## src/rtl/ahbl_to_apb_bridge_if.sv

```systemverilog
// Bus bundle for the AHB-Lite to APB bridge. The bridge connects through the slave modport.
// The master modport is the view of the surrounding AHB requester and APB target.
interface ahbl_to_apb_bridge_if #(
  parameter int W_HADDR = 32,
  parameter int W_PADDR = 16,
  parameter int W_DATA  = 32
);
  logic               ahbls_hready;
  logic               ahbls_hready_resp;
  logic               ahbls_hresp;
  logic [W_HADDR-1:0] ahbls_haddr;
  logic               ahbls_hwrite;
  logic [1:0]         ahbls_htrans;
  logic [2:0]         ahbls_hsize;
  logic               ahbls_hsel;
  logic [W_DATA-1:0]  ahbls_hwdata;
  logic [W_DATA-1:0]  ahbls_hrdata;
  logic [W_DATA-1:0]  ahbls_hartid;
  logic [31:0]        ahbls_pd_pc;
  logic [W_PADDR-1:0] apbm_paddr;
  logic               apbm_psel;
  logic               apbm_penable;
  logic               apbm_pwrite;
  logic [W_DATA-1:0]  apbm_pwdata;
  logic               apbm_pready;
  logic [W_DATA-1:0]  apbm_prdata;
  logic               apbm_pslverr;
  logic [W_DATA-1:0]  apbm_phartid;
  logic [31:0]        apbm_pd_pc;

  modport slave (
    input  ahbls_hready, ahbls_haddr, ahbls_hwrite, ahbls_htrans, ahbls_hsize, ahbls_hsel,
    input  ahbls_hwdata, ahbls_hartid, ahbls_pd_pc,
    output ahbls_hready_resp, ahbls_hresp, ahbls_hrdata,
    output apbm_paddr, apbm_psel, apbm_penable, apbm_pwrite, apbm_pwdata, apbm_phartid, apbm_pd_pc,
    input  apbm_pready, apbm_prdata, apbm_pslverr
  );

  modport master (
    output ahbls_hready, ahbls_haddr, ahbls_hwrite, ahbls_htrans, ahbls_hsize, ahbls_hsel,
    output ahbls_hwdata, ahbls_hartid, ahbls_pd_pc,
    input  ahbls_hready_resp, ahbls_hresp, ahbls_hrdata,
    input  apbm_paddr, apbm_psel, apbm_penable, apbm_pwrite, apbm_pwdata, apbm_phartid, apbm_pd_pc,
    output apbm_pready, apbm_prdata, apbm_pslverr
  );
endinterface

```

## src/rtl/ahbl_to_apb_bridge.sv

```systemverilog
// AHB-Lite slave to APB master bridge: one APB SETUP/ACCESS transfer per AHB transfer,
// AHB data phase stretched until pready, two-cycle AHB ERROR on pslverr.
module ahbl_to_apb_bridge #(
  parameter int W_HADDR = 32,
  parameter int W_PADDR = 16,
  parameter int W_DATA  = 32
) (
  input logic                  clk,
  input logic                  rst_n,
  ahbl_to_apb_bridge_if.slave  bus
);
  localparam logic [2:0] ST_IDLE     = 3'd0;
  localparam logic [2:0] ST_WR_DATA  = 3'd1;
  localparam logic [2:0] ST_RD_SETUP = 3'd2;
  localparam logic [2:0] ST_WR_SETUP = 3'd3;
  localparam logic [2:0] ST_ACCESS   = 3'd4;
  localparam logic [2:0] ST_ERR1     = 3'd5;
  localparam logic [2:0] ST_ERR2     = 3'd6;

  // Output flags {psel, penable, hready_resp, hresp} for the state being entered
  function automatic logic [3:0] state_flags(input logic [2:0] st);
    logic [3:0] flags;
    case (st)
      ST_IDLE:     flags = 4'b0010;
      ST_WR_DATA:  flags = 4'b0000;
      ST_RD_SETUP: flags = 4'b1000;
      ST_WR_SETUP: flags = 4'b1000;
      ST_ACCESS:   flags = 4'b1100;
      ST_ERR1:     flags = 4'b0001;
      ST_ERR2:     flags = 4'b0011;
      default:     flags = 4'b0010;
    endcase
    return flags;
  endfunction

  logic [2:0]         state_r;
  logic [2:0]         state_nxt_s;
  logic [3:0]         flags_r;
  logic               accept_s;
  logic               take_s;
  logic               rd_done_s;
  logic [W_PADDR-1:0] paddr_r;
  logic               pwrite_r;
  logic [W_DATA-1:0]  pwdata_r;
  logic [W_DATA-1:0]  hrdata_r;
  logic [W_DATA-1:0]  phartid_r;
  logic [31:0]        pd_pc_r;
  logic               unused_s;

  assign unused_s  = ^{bus.ahbls_haddr[W_HADDR-1:W_PADDR], bus.ahbls_htrans[0], bus.ahbls_hsize};
  assign accept_s  = bus.ahbls_hready & bus.ahbls_hsel & bus.ahbls_htrans[1];
  // A new address phase is only looked at while this slave is presenting hready_resp=1
  assign take_s    = accept_s & ((state_r == ST_IDLE) | (state_r == ST_ERR2));
  assign rd_done_s = (state_r == ST_ACCESS) & bus.apbm_pready & ~bus.apbm_pslverr & ~pwrite_r;

  // Next-state decode
  always_comb begin
    state_nxt_s = state_r;
    case (state_r)
      ST_IDLE, ST_ERR2: begin
        if (take_s) begin
          state_nxt_s = bus.ahbls_hwrite ? ST_WR_DATA : ST_RD_SETUP;
        end else begin
          state_nxt_s = ST_IDLE;
        end
      end
      ST_WR_DATA:  state_nxt_s = ST_WR_SETUP;
      ST_RD_SETUP: state_nxt_s = ST_ACCESS;
      ST_WR_SETUP: state_nxt_s = ST_ACCESS;
      ST_ACCESS: begin
        if (bus.apbm_pready) begin
          state_nxt_s = bus.apbm_pslverr ? ST_ERR1 : ST_IDLE;
        end else begin
          state_nxt_s = ST_ACCESS;
        end
      end
      ST_ERR1:     state_nxt_s = ST_ERR2;
      default:     state_nxt_s = ST_IDLE;
    endcase
  end

  // State and handshake flags; flags are registered alongside the state they describe
  always_ff @(posedge clk or negedge rst_n) begin
    if (!rst_n) begin
      state_r <= ST_IDLE;
      flags_r <= 4'b0010;
    end else begin
      state_r <= state_nxt_s;
      flags_r <= state_flags(state_nxt_s);
    end
  end

  // Address-phase capture, write data latch and read data return
  always_ff @(posedge clk or negedge rst_n) begin
    if (!rst_n) begin
      paddr_r   <= '0;
      pwrite_r  <= 1'b0;
      pwdata_r  <= '0;
      hrdata_r  <= '0;
      phartid_r <= '0;
      pd_pc_r   <= 32'h0;
    end else begin
      if (take_s) begin
        paddr_r   <= bus.ahbls_haddr[W_PADDR-1:0];
        pwrite_r  <= bus.ahbls_hwrite;
        phartid_r <= bus.ahbls_hartid;
        pd_pc_r   <= bus.ahbls_pd_pc;
      end
      if (state_r == ST_WR_DATA) begin
        pwdata_r <= bus.ahbls_hwdata;
      end
      if (rd_done_s) begin
        hrdata_r <= bus.apbm_prdata;
      end
    end
  end

  assign bus.apbm_psel         = flags_r[3];
  assign bus.apbm_penable      = flags_r[2];
  assign bus.ahbls_hready_resp = flags_r[1];
  assign bus.ahbls_hresp       = flags_r[0];
  assign bus.apbm_paddr        = paddr_r;
  assign bus.apbm_pwrite       = pwrite_r;
  assign bus.apbm_pwdata       = pwdata_r;
  assign bus.ahbls_hrdata      = hrdata_r;
  assign bus.apbm_phartid      = phartid_r;
  assign bus.apbm_pd_pc        = pd_pc_r;
endmodule

```

## src/flat_wrapper.sv

```systemverilog
// flat-port wrapper written by rule: the top's interface ports become plain ports
module ahbl_to_apb_bridge_flat 
#(
  parameter int W_HADDR = 32,
  parameter int W_PADDR = 16,
  parameter int W_DATA  = 32
)
  (clk, rst_n, bus_ahbls_hready, bus_ahbls_haddr, bus_ahbls_hwrite, bus_ahbls_htrans, bus_ahbls_hsize, bus_ahbls_hsel, bus_ahbls_hwdata, bus_ahbls_hartid, bus_ahbls_pd_pc, bus_ahbls_hready_resp, bus_ahbls_hresp, bus_ahbls_hrdata, bus_apbm_paddr, bus_apbm_psel, bus_apbm_penable, bus_apbm_pwrite, bus_apbm_pwdata, bus_apbm_phartid, bus_apbm_pd_pc, bus_apbm_pready, bus_apbm_prdata, bus_apbm_pslverr);
  ahbl_to_apb_bridge_if #(.W_HADDR(W_HADDR), .W_PADDR(W_PADDR), .W_DATA(W_DATA)) bus_i ();
  input logic clk;
  input logic rst_n;
  input wire logic [$bits(bus_i.ahbls_hready)-1:0] bus_ahbls_hready;
  input wire logic [$bits(bus_i.ahbls_haddr)-1:0] bus_ahbls_haddr;
  input wire logic [$bits(bus_i.ahbls_hwrite)-1:0] bus_ahbls_hwrite;
  input wire logic [$bits(bus_i.ahbls_htrans)-1:0] bus_ahbls_htrans;
  input wire logic [$bits(bus_i.ahbls_hsize)-1:0] bus_ahbls_hsize;
  input wire logic [$bits(bus_i.ahbls_hsel)-1:0] bus_ahbls_hsel;
  input wire logic [$bits(bus_i.ahbls_hwdata)-1:0] bus_ahbls_hwdata;
  input wire logic [$bits(bus_i.ahbls_hartid)-1:0] bus_ahbls_hartid;
  input wire logic [$bits(bus_i.ahbls_pd_pc)-1:0] bus_ahbls_pd_pc;
  output wire logic [$bits(bus_i.ahbls_hready_resp)-1:0] bus_ahbls_hready_resp;
  output wire logic [$bits(bus_i.ahbls_hresp)-1:0] bus_ahbls_hresp;
  output wire logic [$bits(bus_i.ahbls_hrdata)-1:0] bus_ahbls_hrdata;
  output wire logic [$bits(bus_i.apbm_paddr)-1:0] bus_apbm_paddr;
  output wire logic [$bits(bus_i.apbm_psel)-1:0] bus_apbm_psel;
  output wire logic [$bits(bus_i.apbm_penable)-1:0] bus_apbm_penable;
  output wire logic [$bits(bus_i.apbm_pwrite)-1:0] bus_apbm_pwrite;
  output wire logic [$bits(bus_i.apbm_pwdata)-1:0] bus_apbm_pwdata;
  output wire logic [$bits(bus_i.apbm_phartid)-1:0] bus_apbm_phartid;
  output wire logic [$bits(bus_i.apbm_pd_pc)-1:0] bus_apbm_pd_pc;
  input wire logic [$bits(bus_i.apbm_pready)-1:0] bus_apbm_pready;
  input wire logic [$bits(bus_i.apbm_prdata)-1:0] bus_apbm_prdata;
  input wire logic [$bits(bus_i.apbm_pslverr)-1:0] bus_apbm_pslverr;
  assign bus_i.ahbls_hready = bus_ahbls_hready;
  assign bus_i.ahbls_haddr = bus_ahbls_haddr;
  assign bus_i.ahbls_hwrite = bus_ahbls_hwrite;
  assign bus_i.ahbls_htrans = bus_ahbls_htrans;
  assign bus_i.ahbls_hsize = bus_ahbls_hsize;
  assign bus_i.ahbls_hsel = bus_ahbls_hsel;
  assign bus_i.ahbls_hwdata = bus_ahbls_hwdata;
  assign bus_i.ahbls_hartid = bus_ahbls_hartid;
  assign bus_i.ahbls_pd_pc = bus_ahbls_pd_pc;
  assign bus_ahbls_hready_resp = bus_i.ahbls_hready_resp;
  assign bus_ahbls_hresp = bus_i.ahbls_hresp;
  assign bus_ahbls_hrdata = bus_i.ahbls_hrdata;
  assign bus_apbm_paddr = bus_i.apbm_paddr;
  assign bus_apbm_psel = bus_i.apbm_psel;
  assign bus_apbm_penable = bus_i.apbm_penable;
  assign bus_apbm_pwrite = bus_i.apbm_pwrite;
  assign bus_apbm_pwdata = bus_i.apbm_pwdata;
  assign bus_apbm_phartid = bus_i.apbm_phartid;
  assign bus_apbm_pd_pc = bus_i.apbm_pd_pc;
  assign bus_i.apbm_pready = bus_apbm_pready;
  assign bus_i.apbm_prdata = bus_apbm_prdata;
  assign bus_i.apbm_pslverr = bus_apbm_pslverr;
  ahbl_to_apb_bridge #(.W_HADDR(W_HADDR), .W_PADDR(W_PADDR), .W_DATA(W_DATA)) u_core (.clk(clk), .rst_n(rst_n), .bus(bus_i));
endmodule
```

## config.mk

```make
export PLATFORM = asap7
export DESIGN_NAME = ahbl_to_apb_bridge_flat
export DESIGN_NICKNAME = d
export VERILOG_FILES = /design/src/rtl/ahbl_to_apb_bridge_if.sv /design/src/rtl/ahbl_to_apb_bridge.sv /design/src/flat_wrapper.sv
export SDC_FILE = /design/constraint.sdc
export NUM_CORES = 1
export LEC_CHECK = 0
export BUFFER_PORTS_ARGS = -buffer_cell BUFx3_ASAP7_75t_R
export CORE_ASPECT_RATIO = 0.5
export CORE_MARGIN = 1
export CORE_UTILIZATION = 34
export CORNER = TC
export DETAILED_ROUTE_END_ITERATION = 7
export GPL_TIMING_DRIVEN = 0
export HOLD_SLACK_MARGIN = 3.0
export PLACE_DENSITY = 0.57
export SLEW_MARGIN = 20
export SYNTH_ARGS = -nofsm -noshare
export SYNTH_HDL_FRONTEND = slang
export SYNTH_SLANG_ARGS = --single-unit
export TNS_END_PERCENT = 100
```

## constraint.sdc

```tcl
# times in ps, capacitances in fF
create_clock -name clk -period 310 [get_ports clk]
set_input_delay 62 -clock clk [delete_from_list [all_inputs] [get_ports clk]]
set_output_delay 62 -clock clk [all_outputs]
set_load 0.5 [all_outputs]
```

**Yosys cells after proc, flatten, opt, wreduce, memory -nomap -nowiden**

Index checks and enable logic that the tools add are counted.

- Muxes and demuxes: 6
- Add/sub/neg operators: 0
- Equal/unequal tests: 12
- Shifts and indexed selects: 0
- Div/mod/pow operators: 0
- Order comparisons: 0
- Reductions and logical operators: 4
- Multipliers: 0
- Bitwise operators: 9

Operator list:

| kind | number |
|---|---|
| 4-bit one-hot mux with 5 select lines | 1 |
| 3-bit equality test, second input constant | 6 |
| 3-bit one-hot mux with 5 select lines | 1 |
| 3-bit by 2-bit equality test with 1-bit output, second input constant | 4 |
| 3-bit two-way mux | 3 |
| 1-bit bitwise AND | 6 |
| 3-bit by 1-bit equality test with 1-bit output, second input constant | 2 |
| 2-bit OR reduction | 3 |
| 3-bit zero test | 1 |
| 2-bit two-way mux | 1 |
| 1-bit NOT | 2 |
| 1-bit OR | 1 |

- Bits in latches: 0
- Memories kept: 0
- ROM bits: 0
- Input port bits: 172
- Register bits after elaboration: 152
- RAM bits: 0

**Logic depth before layout (Yosys ltp)**

Gate-level depths: netlist of run 1.

- Word-level depth: 8
- Gate-level depth with buffers: 7

**Worst setup path before layout of run 1**

OpenSTA, ideal clock, no wires.

- Kind: reg2reg
- Start point: register u_core.state_r[1]
- End point: register u_core.hrdata_r[10], in the netlist u_core.bus.ahbls_hrdata[10]
- Data arrival time: 226.4 ps
- Slack: 64.8 ps
- Data required time: 291.2 ps
- Setup time: 18.8 ps
- Clock period less this slack: 245.2 ps
- Cell stages (with the launch flop): 7
- Path through: DFFASRHQNx1 -> INVx2 -> OR5x1 -> BUFx6f -> BUFx12f -> NAND2x1 -> OA21x2

- Cells in the longest elaborated chain, start to end: 4

RTL lines:

| element | line | RTL |
|---|---|---|
| from (decl) | ahbl_to_apb_bridge.sv:36 | `logic [2:0] state_r;` |
| from (signal assigned) | ahbl_to_apb_bridge.sv:88 | `state_r <= state_nxt_s;` |
| 3-bit equality test | ahbl_to_apb_bridge.sv:54 | `assign rd_done_s = (state_r == ST_ACCESS) & bus.apbm_pready & ~bus.apbm_pslverr & ~pwrite_r;` |
| 1-bit bitwise AND (3 in a row) | ahbl_to_apb_bridge.sv:54 |  |
| to (signal assigned) | ahbl_to_apb_bridge.sv:113 | `hrdata_r <= bus.apbm_prdata;` |
| to (decl) | ahbl_to_apb_bridge.sv:45 | `logic [W_DATA-1:0] hrdata_r;` |

Every way passes these cells.
A chain may end at the register's enable or synchronous reset.

**Worst setup path after layout of run 1**

Same ends and word-level chain as after synthesis.

==> results.ini, run 1 <==
[run_status]
outcome=finished, final reports clean

[route]
num_vias=7764
viasPerCell=6.16
drtAntennaViolNets=0
dr.pass1.iters=4
drc_errors=0
drt_iter0_drc=116
routed_wl_um=2570
wire_per_inst_um=2.04

[power]
p_int_mw=2.15
combPwrFrac_pct=40.0
p_clk_share_pct=25.0
seqPwrFrac_pct=35.0
p_per_area_nw_per_um2=21100
power.switching_mw=0.869
swShare_pct=28.7
ir_worst_vdd_mv=7.59
p_leak_nw=115

[die]
core_area_um2=276
io_pins=321
die_h_um=13.9
start_util_pct=35.0
placementRows=43
die_x_um=25.8
dieArea_um2=360

[finish]
layout_commonest_cell=BUFx3
diodes=0
final_cell_mix=BUFx3, INVx1, DFFASRHQNx1, TIEHIx1, AO21x1
final_util_pct=51.8
nets=1334
areaGrowthSynthToFinish_pct=48.1
regArea_um2=57.6
multi_input_area_um2=28.0
n_fill_cell=1487
drive_gt1_share_pct=40.9

[timing]
hold_viol=0
maxSlewHeadroom_pct=59.6
timing.final.crit_share_pct=87.1
final_max_slew_viol_count=0
fin_crit_ps=270
max_freq_ghz=3.70
skew_ps=5.51
fin_setup_tns_ps=0
tightest_slew_ps=129
rsz0062_at_grt=no
finalSetupViolations=0

[global_routing]
use_m4_pct=3.12
top_usage_layer=M2
use_m3_pct=16.3
grt_pass1_wl_um=3870
grt_pass1_vias=7300
use_m2_pct=16.7
grt_start_max_net_pins=54
gr-total-overflow=0
grt_use_total_pct=8.72

[setup_path]
critical_path.endpoint_type=register
path_class=reg -> reg
critPathLaunchType=register
crit_fanout=10
arrival_ps=329
required_ps=368

[synth]
ys.warnings.count=1
seq_area_frac_synth_pct=59.6
synth_area_per_cell_um2=0.147
synth-seq-cells=152
synthCells=656
synth_area_um2=96.7
ys_types=26

[clock_tree]
clock_sinks=152
cts_setup_buffers=0
cts_max_path_buffers=2
cts_htree_levels=4
holdBufCountCts=4
ctsResizeCount=0
clock_latency_ps=78
cts_tree=done
numCtsBuffers=17
root_buffer=BUFx8
clk_pin_slew_worst_paths_ps=12

[flow_run]
max_cap_violations=0

[place]
hpwl_um=1990
place_congestion=0.562
portBuffers=300

[worst_hold_path]
hp-class=in -> reg

## cell families after synthesis
family,Yosys count,synth area share (%)
buf+inv,193,11.4
simple gates,156,14.3
compound gates,153,14.6
flops,152,59.6
xor+xnor,1,0.166
other cells,1,0.0452
## path summary, 6_finish.rpt
kind	cells past startpoint	slack, ps	from	endpoint
min in group asynchronous	3	15	rst_n	u_core.bus.apbm_phartid[26]$_DFFE_PN0P_
max in group asynchronous	5	128	rst_n	u_core.flags_r[1]$_DFF_PN1_
setup / recovery	6	40	u_core.state_r[1]$_DFF_PN0_	u_core.bus.ahbls_hrdata[10]$_DFFE_PN0P_
hold reg to reg	2	69	u_core.state_r[0]$_DFF_PN0_	u_core.state_r[1]$_DFF_PN0_
hold / removal	2	7	bus_apbm_prdata[31]	u_core.bus.ahbls_hrdata[31]$_DFFE_PN0P_
setup reg to reg	6	40	u_core.state_r[1]$_DFF_PN0_	u_core.bus.ahbls_hrdata[10]$_DFFE_PN0P_
## layout make-up
| class | instances | area share, % |
|---|---|---|
| multi-input combinational | 310 | 19.6 |
| buffer | 40 | 2.99 |
| tap | 86 | 1.75 |
| tie | 152 | 4.64 |
| sequential | 152 | 40.2 |
| timing repair buffer | 336 | 20.7 |
| inverter | 153 | 4.68 |
| clock inverter | 2 | 0.112 |
| clock buffer | 30 | 5.29 |
## power groups by stage
| stage | Clock [mW] | Combinational, mW | Sequential [mW] |
|---|---|---|---|
| after global routing | 0.788 | 1.28 | 1.07 |
| after CTS | 0.766 | 1.22 | 1.06 |
| after global placement | 0 | 1.20 | 1.07 |
| final | 0.757 | 1.21 | 1.06 |
| after detailed placement | 0 | 1.21 | 1.07 |
| after floorplan | 0 | 0.654 | 1.06 |
## metrics by stage
| step | power, mW | area, um^2 | worst slack, ps | instances | hold WS [ps] |
|---|---|---|---|---|---|
| final | 3.02 | 143 | 39.9 | 1261 | 7.08 |
| after detailed placement | 2.28 | 133 | 45.7 | 1195 | 70.0 |
| after global placement | 2.27 | 132 | -30.1 | 1193 | 69.9 |
| after global routing | 3.14 | 143 | 30.5 | 1261 | 2.95 |
| after CTS | 3.04 | 141 | 39.8 | 1231 | 3.10 |
| after floorplan | 1.71 | 103 | 64.8 | 807 | 35.3 |
## per-layer routing
layer | up-vias | wire (um)
M1 | 2893 | -
M2 | 4061 | 858
M3 | 506 | 1210
M4 | 304 | 171
M5 | 0 | 332
M6 | 0 | 0
M7 | - | 0
## synthesized netlist by cell type
library cell | number | area [um^2]
OA21x2 | 36 | 3.67
INVx2 | 1 | 0.0583
NOR2x1 | 1 | 0.0875
OAI22x1 | 1 | 0.146
AOI22x1 | 1 | 0.146
XNOR2x2 | 1 | 0.160
AND4x1 | 1 | 0.102
TIEHIx1 | 1 | 0.0437
AO21x1 | 113 | 9.89
INVx1 | 152 | 6.65
OA211x2 | 1 | 0.117
BUFx4f | 3 | 0.350
BUFx2 | 24 | 1.75
AND2x2 | 32 | 2.80
OAI21x1 | 1 | 0.117
NAND2x2 | 1 | 0.146
DFFASRHQNx1 | 152 | 57.6
OR3x1 | 3 | 0.262
BUFx6f | 9 | 1.31
BUFx12f | 3 | 0.787
OR2x2 | 1 | 0.0875
AND5x1 | 1 | 0.117
BUFx3 | 1 | 0.0875
NAND2x1 | 34 | 2.97
AND3x1 | 81 | 7.09
OR5x1 | 1 | 0.117
## sequential cells by signal, summed over array words and instances, names as in the netlist
register / count
u_core.flags_r: 4
u_core.bus.apbm_pwrite: 1
u_core.bus.apbm_pwdata: 32
u_core.bus.apbm_phartid: 32
u_core.bus.apbm_paddr: 16
u_core.bus.ahbls_hrdata: 32
u_core.bus.apbm_pd_pc: 32
u_core.state_r: 3
## worst max-delay path: stages, from the launching register on
cell         delay [ps]
DFFASRHQNx1          76
INVx2                24
OR5x1                54
BUFx6f               29
BUFx12f              26
NAND2x1              12
OA21x2               24
(Power assumes the default switching activity.)
==> run 2: changes to the inputs <==
==> constraint.sdc (replaced) <==
# times in ps, capacitances in fF
create_clock -name clk -period 340 [get_ports clk]
set_input_delay 68 -clock clk [delete_from_list [all_inputs] [get_ports clk]]
set_output_delay 68 -clock clk [all_outputs]
set_load 0.5 [all_outputs]
==> results.ini, run 2 (synthesis results as in run 1) <==
[run_status]
outcome=finished, final reports clean

[route]
num_vias=7628  ; -1.8%
dr.pass1.iters=4  ; unchanged
drtAntennaViolNets=0  ; unchanged
routed_wl_um=2560  ; -0.35%
drc_errors=0  ; unchanged
wire_per_inst_um=2.08  ; +2.2%
viasPerCell=6.20  ; +0.72%
drt_iter0_drc=151  ; +30%

[place]
place_ws_ps=75.7  ; +30.0 ps
place_congestion=0.562  ; unchanged
hpwl_um=1990  ; unchanged
place_inst=1195  ; unchanged
placed_area_um2=133  ; unchanged
portBuffers=300  ; unchanged

[power]
p_per_area_nw_per_um2=19500  ; -7.6%
p_leak_nw=113  ; -1.8%
p_total_mw=2.75  ; -9.1%
ir_worst_vdd_mv=6.91  ; -8.9%

[setup_path]
path_class=reg -> reg
arrival_ps=328  ; about the same
r2r_setup_slack_ps=69  ; +30 ps
crit_fanout=10  ; unchanged
critical_path.endpoint_type=register
required_ps=398  ; +29 ps
critPathLaunchType=register

[clock_tree]
cts_tree=done
cts_setup_buffers=0  ; unchanged
clock_sinks=152  ; unchanged
numCtsBuffers=17  ; unchanged
clock_latency_ps=78  ; about the same
root_buffer=BUFx8
cts_htree_levels=4  ; unchanged
cts_max_path_buffers=2  ; unchanged
clk_pin_slew_worst_paths_ps=12  ; about the same

[timing]
skew_ps=6.19  ; +0.681 ps
hold_viol=0  ; unchanged
fin_setup_tns_ps=0  ; unchanged
whs_ps=10.7  ; +3.60 ps
rsz0062_at_grt=no
maxSlewHeadroom_pct=59.5  ; -0.082 points
worst_slack_ps=69.4  ; +29.6 ps
timing.final.crit_share_pct=79.6  ; -7.6 points
finalSetupViolations=0  ; unchanged
max_freq_ghz=3.70  ; -0.15%
fin_crit_ps=271  ; +0.404 ps
tightest_slew_ps=130  ; +0.261 ps
final_max_slew_viol_count=0  ; unchanged

[finish]
final_cell_mix=BUFx3, INVx1, DFFASRHQNx1, TIEHIx1, AO21x1
nets=1303  ; -2.3%
drive_gt1_share_pct=39.3  ; -1.6 points
diodes=0  ; unchanged
fin_area_um2=141  ; -1.6%
stdcell_count=1230  ; -2.5%
layout_commonest_cell=BUFx3
final_util_pct=51.0  ; -0.82 points
areaGrowthSynthToFinish_pct=45.8

[global_routing]
use_m2_pct=16.8  ; +0.030 points
use_m4_pct=3.08  ; -0.032 points
use_m3_pct=16.3  ; unchanged
top_usage_layer=M2
grt_start_max_net_pins=54  ; unchanged
grt_pass1_wl_um=3860  ; about the same
gr-total-overflow=0  ; unchanged
grt_pass1_vias=7287  ; -0.18%
grt_use_total_pct=8.72  ; unchanged

[die]
start_util_pct=35.0  ; unchanged
dieArea_um2=360  ; unchanged
placementRows=43  ; unchanged
die_h_um=13.9  ; unchanged
die_x_um=25.8  ; unchanged
io_pins=321  ; unchanged
core_area_um2=276  ; unchanged

[flow_run]
max_cap_violations=0  ; unchanged

[worst_hold_path]
hp-class=in -> reg

==> run 2: changes by cell type in the layout (fill, tap and decap cells not counted), sizes merged <==
cell / before / now
BUF: 406 / 375
==> run 2: layout make-up <==
class	count	area, um^2
Fill cell	1489	136
Sequential cell	152	57.6
Multi-Input combinational cell	310	28.0
Timing Repair Buffer	305	27.4
Clock buffer	30	7.58
Inverter	153	6.71
Tie cell	152	6.65
Buffer	40	4.29
Tap cell	86	2.51
Clock inverter	2	0.160
==> run 2: where the power goes <==
| part | leakage [nW] | switching, mW | internal (mW) |
|---|---|---|---|
| Combinational | 74.8 | 0.468 | 0.627 |
| Clock | 11.8 | 0.226 | 0.464 |
| Sequential | 26.4 | 0.0954 | 0.868 |
==> run 2: what timing repair did <==
item	CTS	global route
hold endpoints to repair	53	1
hold buffers	2	1
resized for setup	0	0
==> run 2: path summary, 6_finish.rpt <==
check / start / endpoint / depth (start not counted)
min reg2reg: u_core.state_r[0]$_DFF_PN0_ / u_core.state_r[1]$_DFF_PN0_ / 2
min: bus_apbm_prdata[13] / u_core.bus.ahbls_hrdata[13]$_DFFE_PN0P_ / 2
max reg2reg: u_core.state_r[1]$_DFF_PN0_ / u_core.bus.ahbls_hrdata[16]$_DFFE_PN0P_ / 6
min in group asynchronous: rst_n / u_core.bus.apbm_phartid[26]$_DFFE_PN0P_ / 3
max in group asynchronous: rst_n / u_core.flags_r[1]$_DFF_PN1_ / 5
max: u_core.state_r[1]$_DFF_PN0_ / u_core.bus.ahbls_hrdata[16]$_DFFE_PN0P_ / 6
==> run 2: per-layer routing <==
metal | wire length (um) | share of wire [%] | up-vias
M1 | - | - | 2831
M2 | 857 | 34 | 4000
M3 | 1170 | 46 | 491
M4 | 168 | 6.6 | 306
M5 | 358 | 14 | 0
M6 | 0 | 0 | 0
M7 | 0 | 0 | -
==> run 2: worst max-delay path, stage by stage (launching register included) <==
cell         delay, ps
DFFASRHQNx1         76
INVx2               24
OR5x1               54
BUFx6f              29
BUFx12f             25
NAND2x1             13
OA21x2              23
==> run 3: changes to the inputs <==
==> constraint.sdc (replaced) <==
# times in ps, capacitances in fF
create_clock -name clk -period 280 [get_ports clk]
set_input_delay 56 -clock clk [delete_from_list [all_inputs] [get_ports clk]]
set_output_delay 56 -clock clk [all_outputs]
set_load 0.5 [all_outputs]
==> results.ini, run 3 (synthesis results as in run 1) <==
[timing]
tightest_slew_ps=163  ; +33.6 ps
hold_viol=0  ; unchanged
max_freq_ghz=3.71  ; +0.32%
timing.final.crit_share_pct=96.3  ; +17 points
rsz0062_at_grt=no
final_max_slew_viol_count=0  ; unchanged
skew_ps=5.46  ; -0.735 ps
fin_crit_ps=270  ; -0.868 ps
fin_setup_tns_ps=0  ; unchanged
worst_slack_ps=10.3  ; -59.1 ps
finalSetupViolations=0  ; unchanged
maxSlewHeadroom_pct=49.0  ; -11 points

[setup_path]
path_class=reg -> reg
critical_path.endpoint_type=register
crit_fanout=10  ; unchanged
critPathLaunchType=register
arrival_ps=328  ; about the same
required_ps=338  ; -59 ps

[global_routing]
grt_use_total_pct=8.82  ; +0.098 points
grt_pass1_wl_um=3920  ; +1.5%
gr-total-overflow=0  ; unchanged
grt_pass1_vias=7482  ; +2.7%
grt_start_max_net_pins=54  ; unchanged

[worst_hold_path]
hp-class=in -> async

[die]
io_pins=321  ; unchanged
die_x_um=25.8  ; unchanged
core_area_um2=276  ; unchanged
start_util_pct=35.0  ; unchanged
die_h_um=13.9  ; unchanged
placementRows=43  ; unchanged
dieArea_um2=360  ; unchanged

[finish]
drive_gt1_share_pct=41.3  ; +2.0 points
nets=1341  ; +2.9%
areaGrowthSynthToFinish_pct=48.6
final_util_pct=52.0  ; +1.0 points
diodes=0  ; unchanged
final_cell_mix=BUFx3, INVx1, DFFASRHQNx1, TIEHIx1, AO21x1
n_fill_cell=1486  ; -0.20%
layout_commonest_cell=BUFx3

[clock_tree]
numCtsBuffers=17  ; unchanged
ctsResizeCount=0  ; unchanged
cts_htree_levels=4  ; unchanged
cts_max_path_buffers=2  ; unchanged
root_buffer=BUFx8
cts_tree=done
clock_sinks=152  ; unchanged
clock_latency_ps=78  ; about the same
clk_pin_slew_worst_paths_ps=12  ; about the same

[route]
wire_per_inst_um=2.03  ; -2.4%
num_vias=7802  ; +2.3%
drtAntennaViolNets=0  ; unchanged
drc_errors=0  ; unchanged
viasPerCell=6.15  ; -0.78%
dr.pass1.iters=2  ; -2
routed_wl_um=2570  ; +0.59%
drt_iter0_drc=116  ; -23%

[power]
p_total_mw=3.35  ; +22%
p_per_area_nw_per_um2=23300  ; +19%
p_leak_nw=116  ; +2.3%
ir_worst_vdd_mv=8.33  ; +21%

[place]
place_congestion=0.562  ; unchanged
hpwl_um=1990  ; unchanged
portBuffers=300  ; unchanged
place_ws_ps=15.7  ; -60.0 ps

[run_status]
outcome=finished, final reports clean

[flow_run]
max_cap_violations=0  ; unchanged

==> run 3: cell count changes in the layout (fill, tap and decap cells not counted) <==
| cell | change |
|---|---|
| BUFx2 | +38 |
==> run 3: worst paths after layout <==
check	from	to	slack, ps	depth (start not counted)
worst min-delay path	rst_n	u_core.bus.apbm_pd_pc[0]$_DFFE_PN0P_	7	3
worst min register to register	u_core.state_r[0]$_DFF_PN0_	u_core.state_r[1]$_DFF_PN0_	69	2
worst max register to register	u_core.state_r[1]$_DFF_PN0_	u_core.bus.ahbls_hrdata[16]$_DFFE_PN0P_	10	6
max in group asynchronous	rst_n	u_core.flags_r[1]$_DFF_PN1_	133	5
worst max-delay path	u_core.state_r[1]$_DFF_PN0_	u_core.bus.ahbls_hrdata[16]$_DFFE_PN0P_	10	6
min in group clk	bus_ahbls_hartid[28]	u_core.bus.apbm_phartid[28]$_DFFE_PN0P_	7	3
==> run 3: where the power goes <==
group / leakage, nW / switching, mW / internal, mW
Combinational: 77.4 / 0.572 / 0.768
Sequential: 26.4 / 0.116 / 1.05
Clock: 11.8 / 0.275 / 0.563
==> run 3: layout make-up <==
| class | instances | area, um^2 | area share [%] |
|---|---|---|---|
| sequential | 152 | 57.6 | 40.1 |
| timing repair buffer | 343 | 30.2 | 21.0 |
| multi-input combinational | 310 | 28.0 | 19.5 |
| clock buffer | 30 | 7.58 | 5.28 |
| inverter | 153 | 6.71 | 4.67 |
| tie | 152 | 6.65 | 4.63 |
| buffer | 40 | 4.29 | 2.98 |
| tap | 86 | 2.51 | 1.75 |
| clock inverter | 2 | 0.160 | 0.112 |
==> run 3: critical path: stages, from the launching register on <==
cell         delay, ps
DFFASRHQNx1         76
INVx2               24
OR5x1               54
BUFx6f              29
BUFx12f             25
NAND2x1             13
OA21x2              23
==> run 3: timing repair <==
action / in CTS / in global routing
hold buffers: 40 / 1
hold endpoints to repair: 88 / 1
setup buffers: 0 / 0
==> run 3: layer usage <==
metal | vias up | wire (um) | GRT usage [%]
M4 | 308 | 170 | 3.05
M6 | 0 | 0 | 0
M3 | 526 | 1220 | 17.2
M2 | 4061 | 858 | 16.9
M7 | - | 0 | 0
M1 | 2907 | - | -
M5 | 0 | 324 | 6.70
==> run 3: stage by stage <==
step,instances,hold WS [ps],instance area [um^2]
after CTS,1267,3.41,144
after global placement,1193,69.9,132
final,1268,6.79,144
after detailed placement,1195,67.2,133
after floorplan,807,29.3,103
after global routing,1268,3.01,144
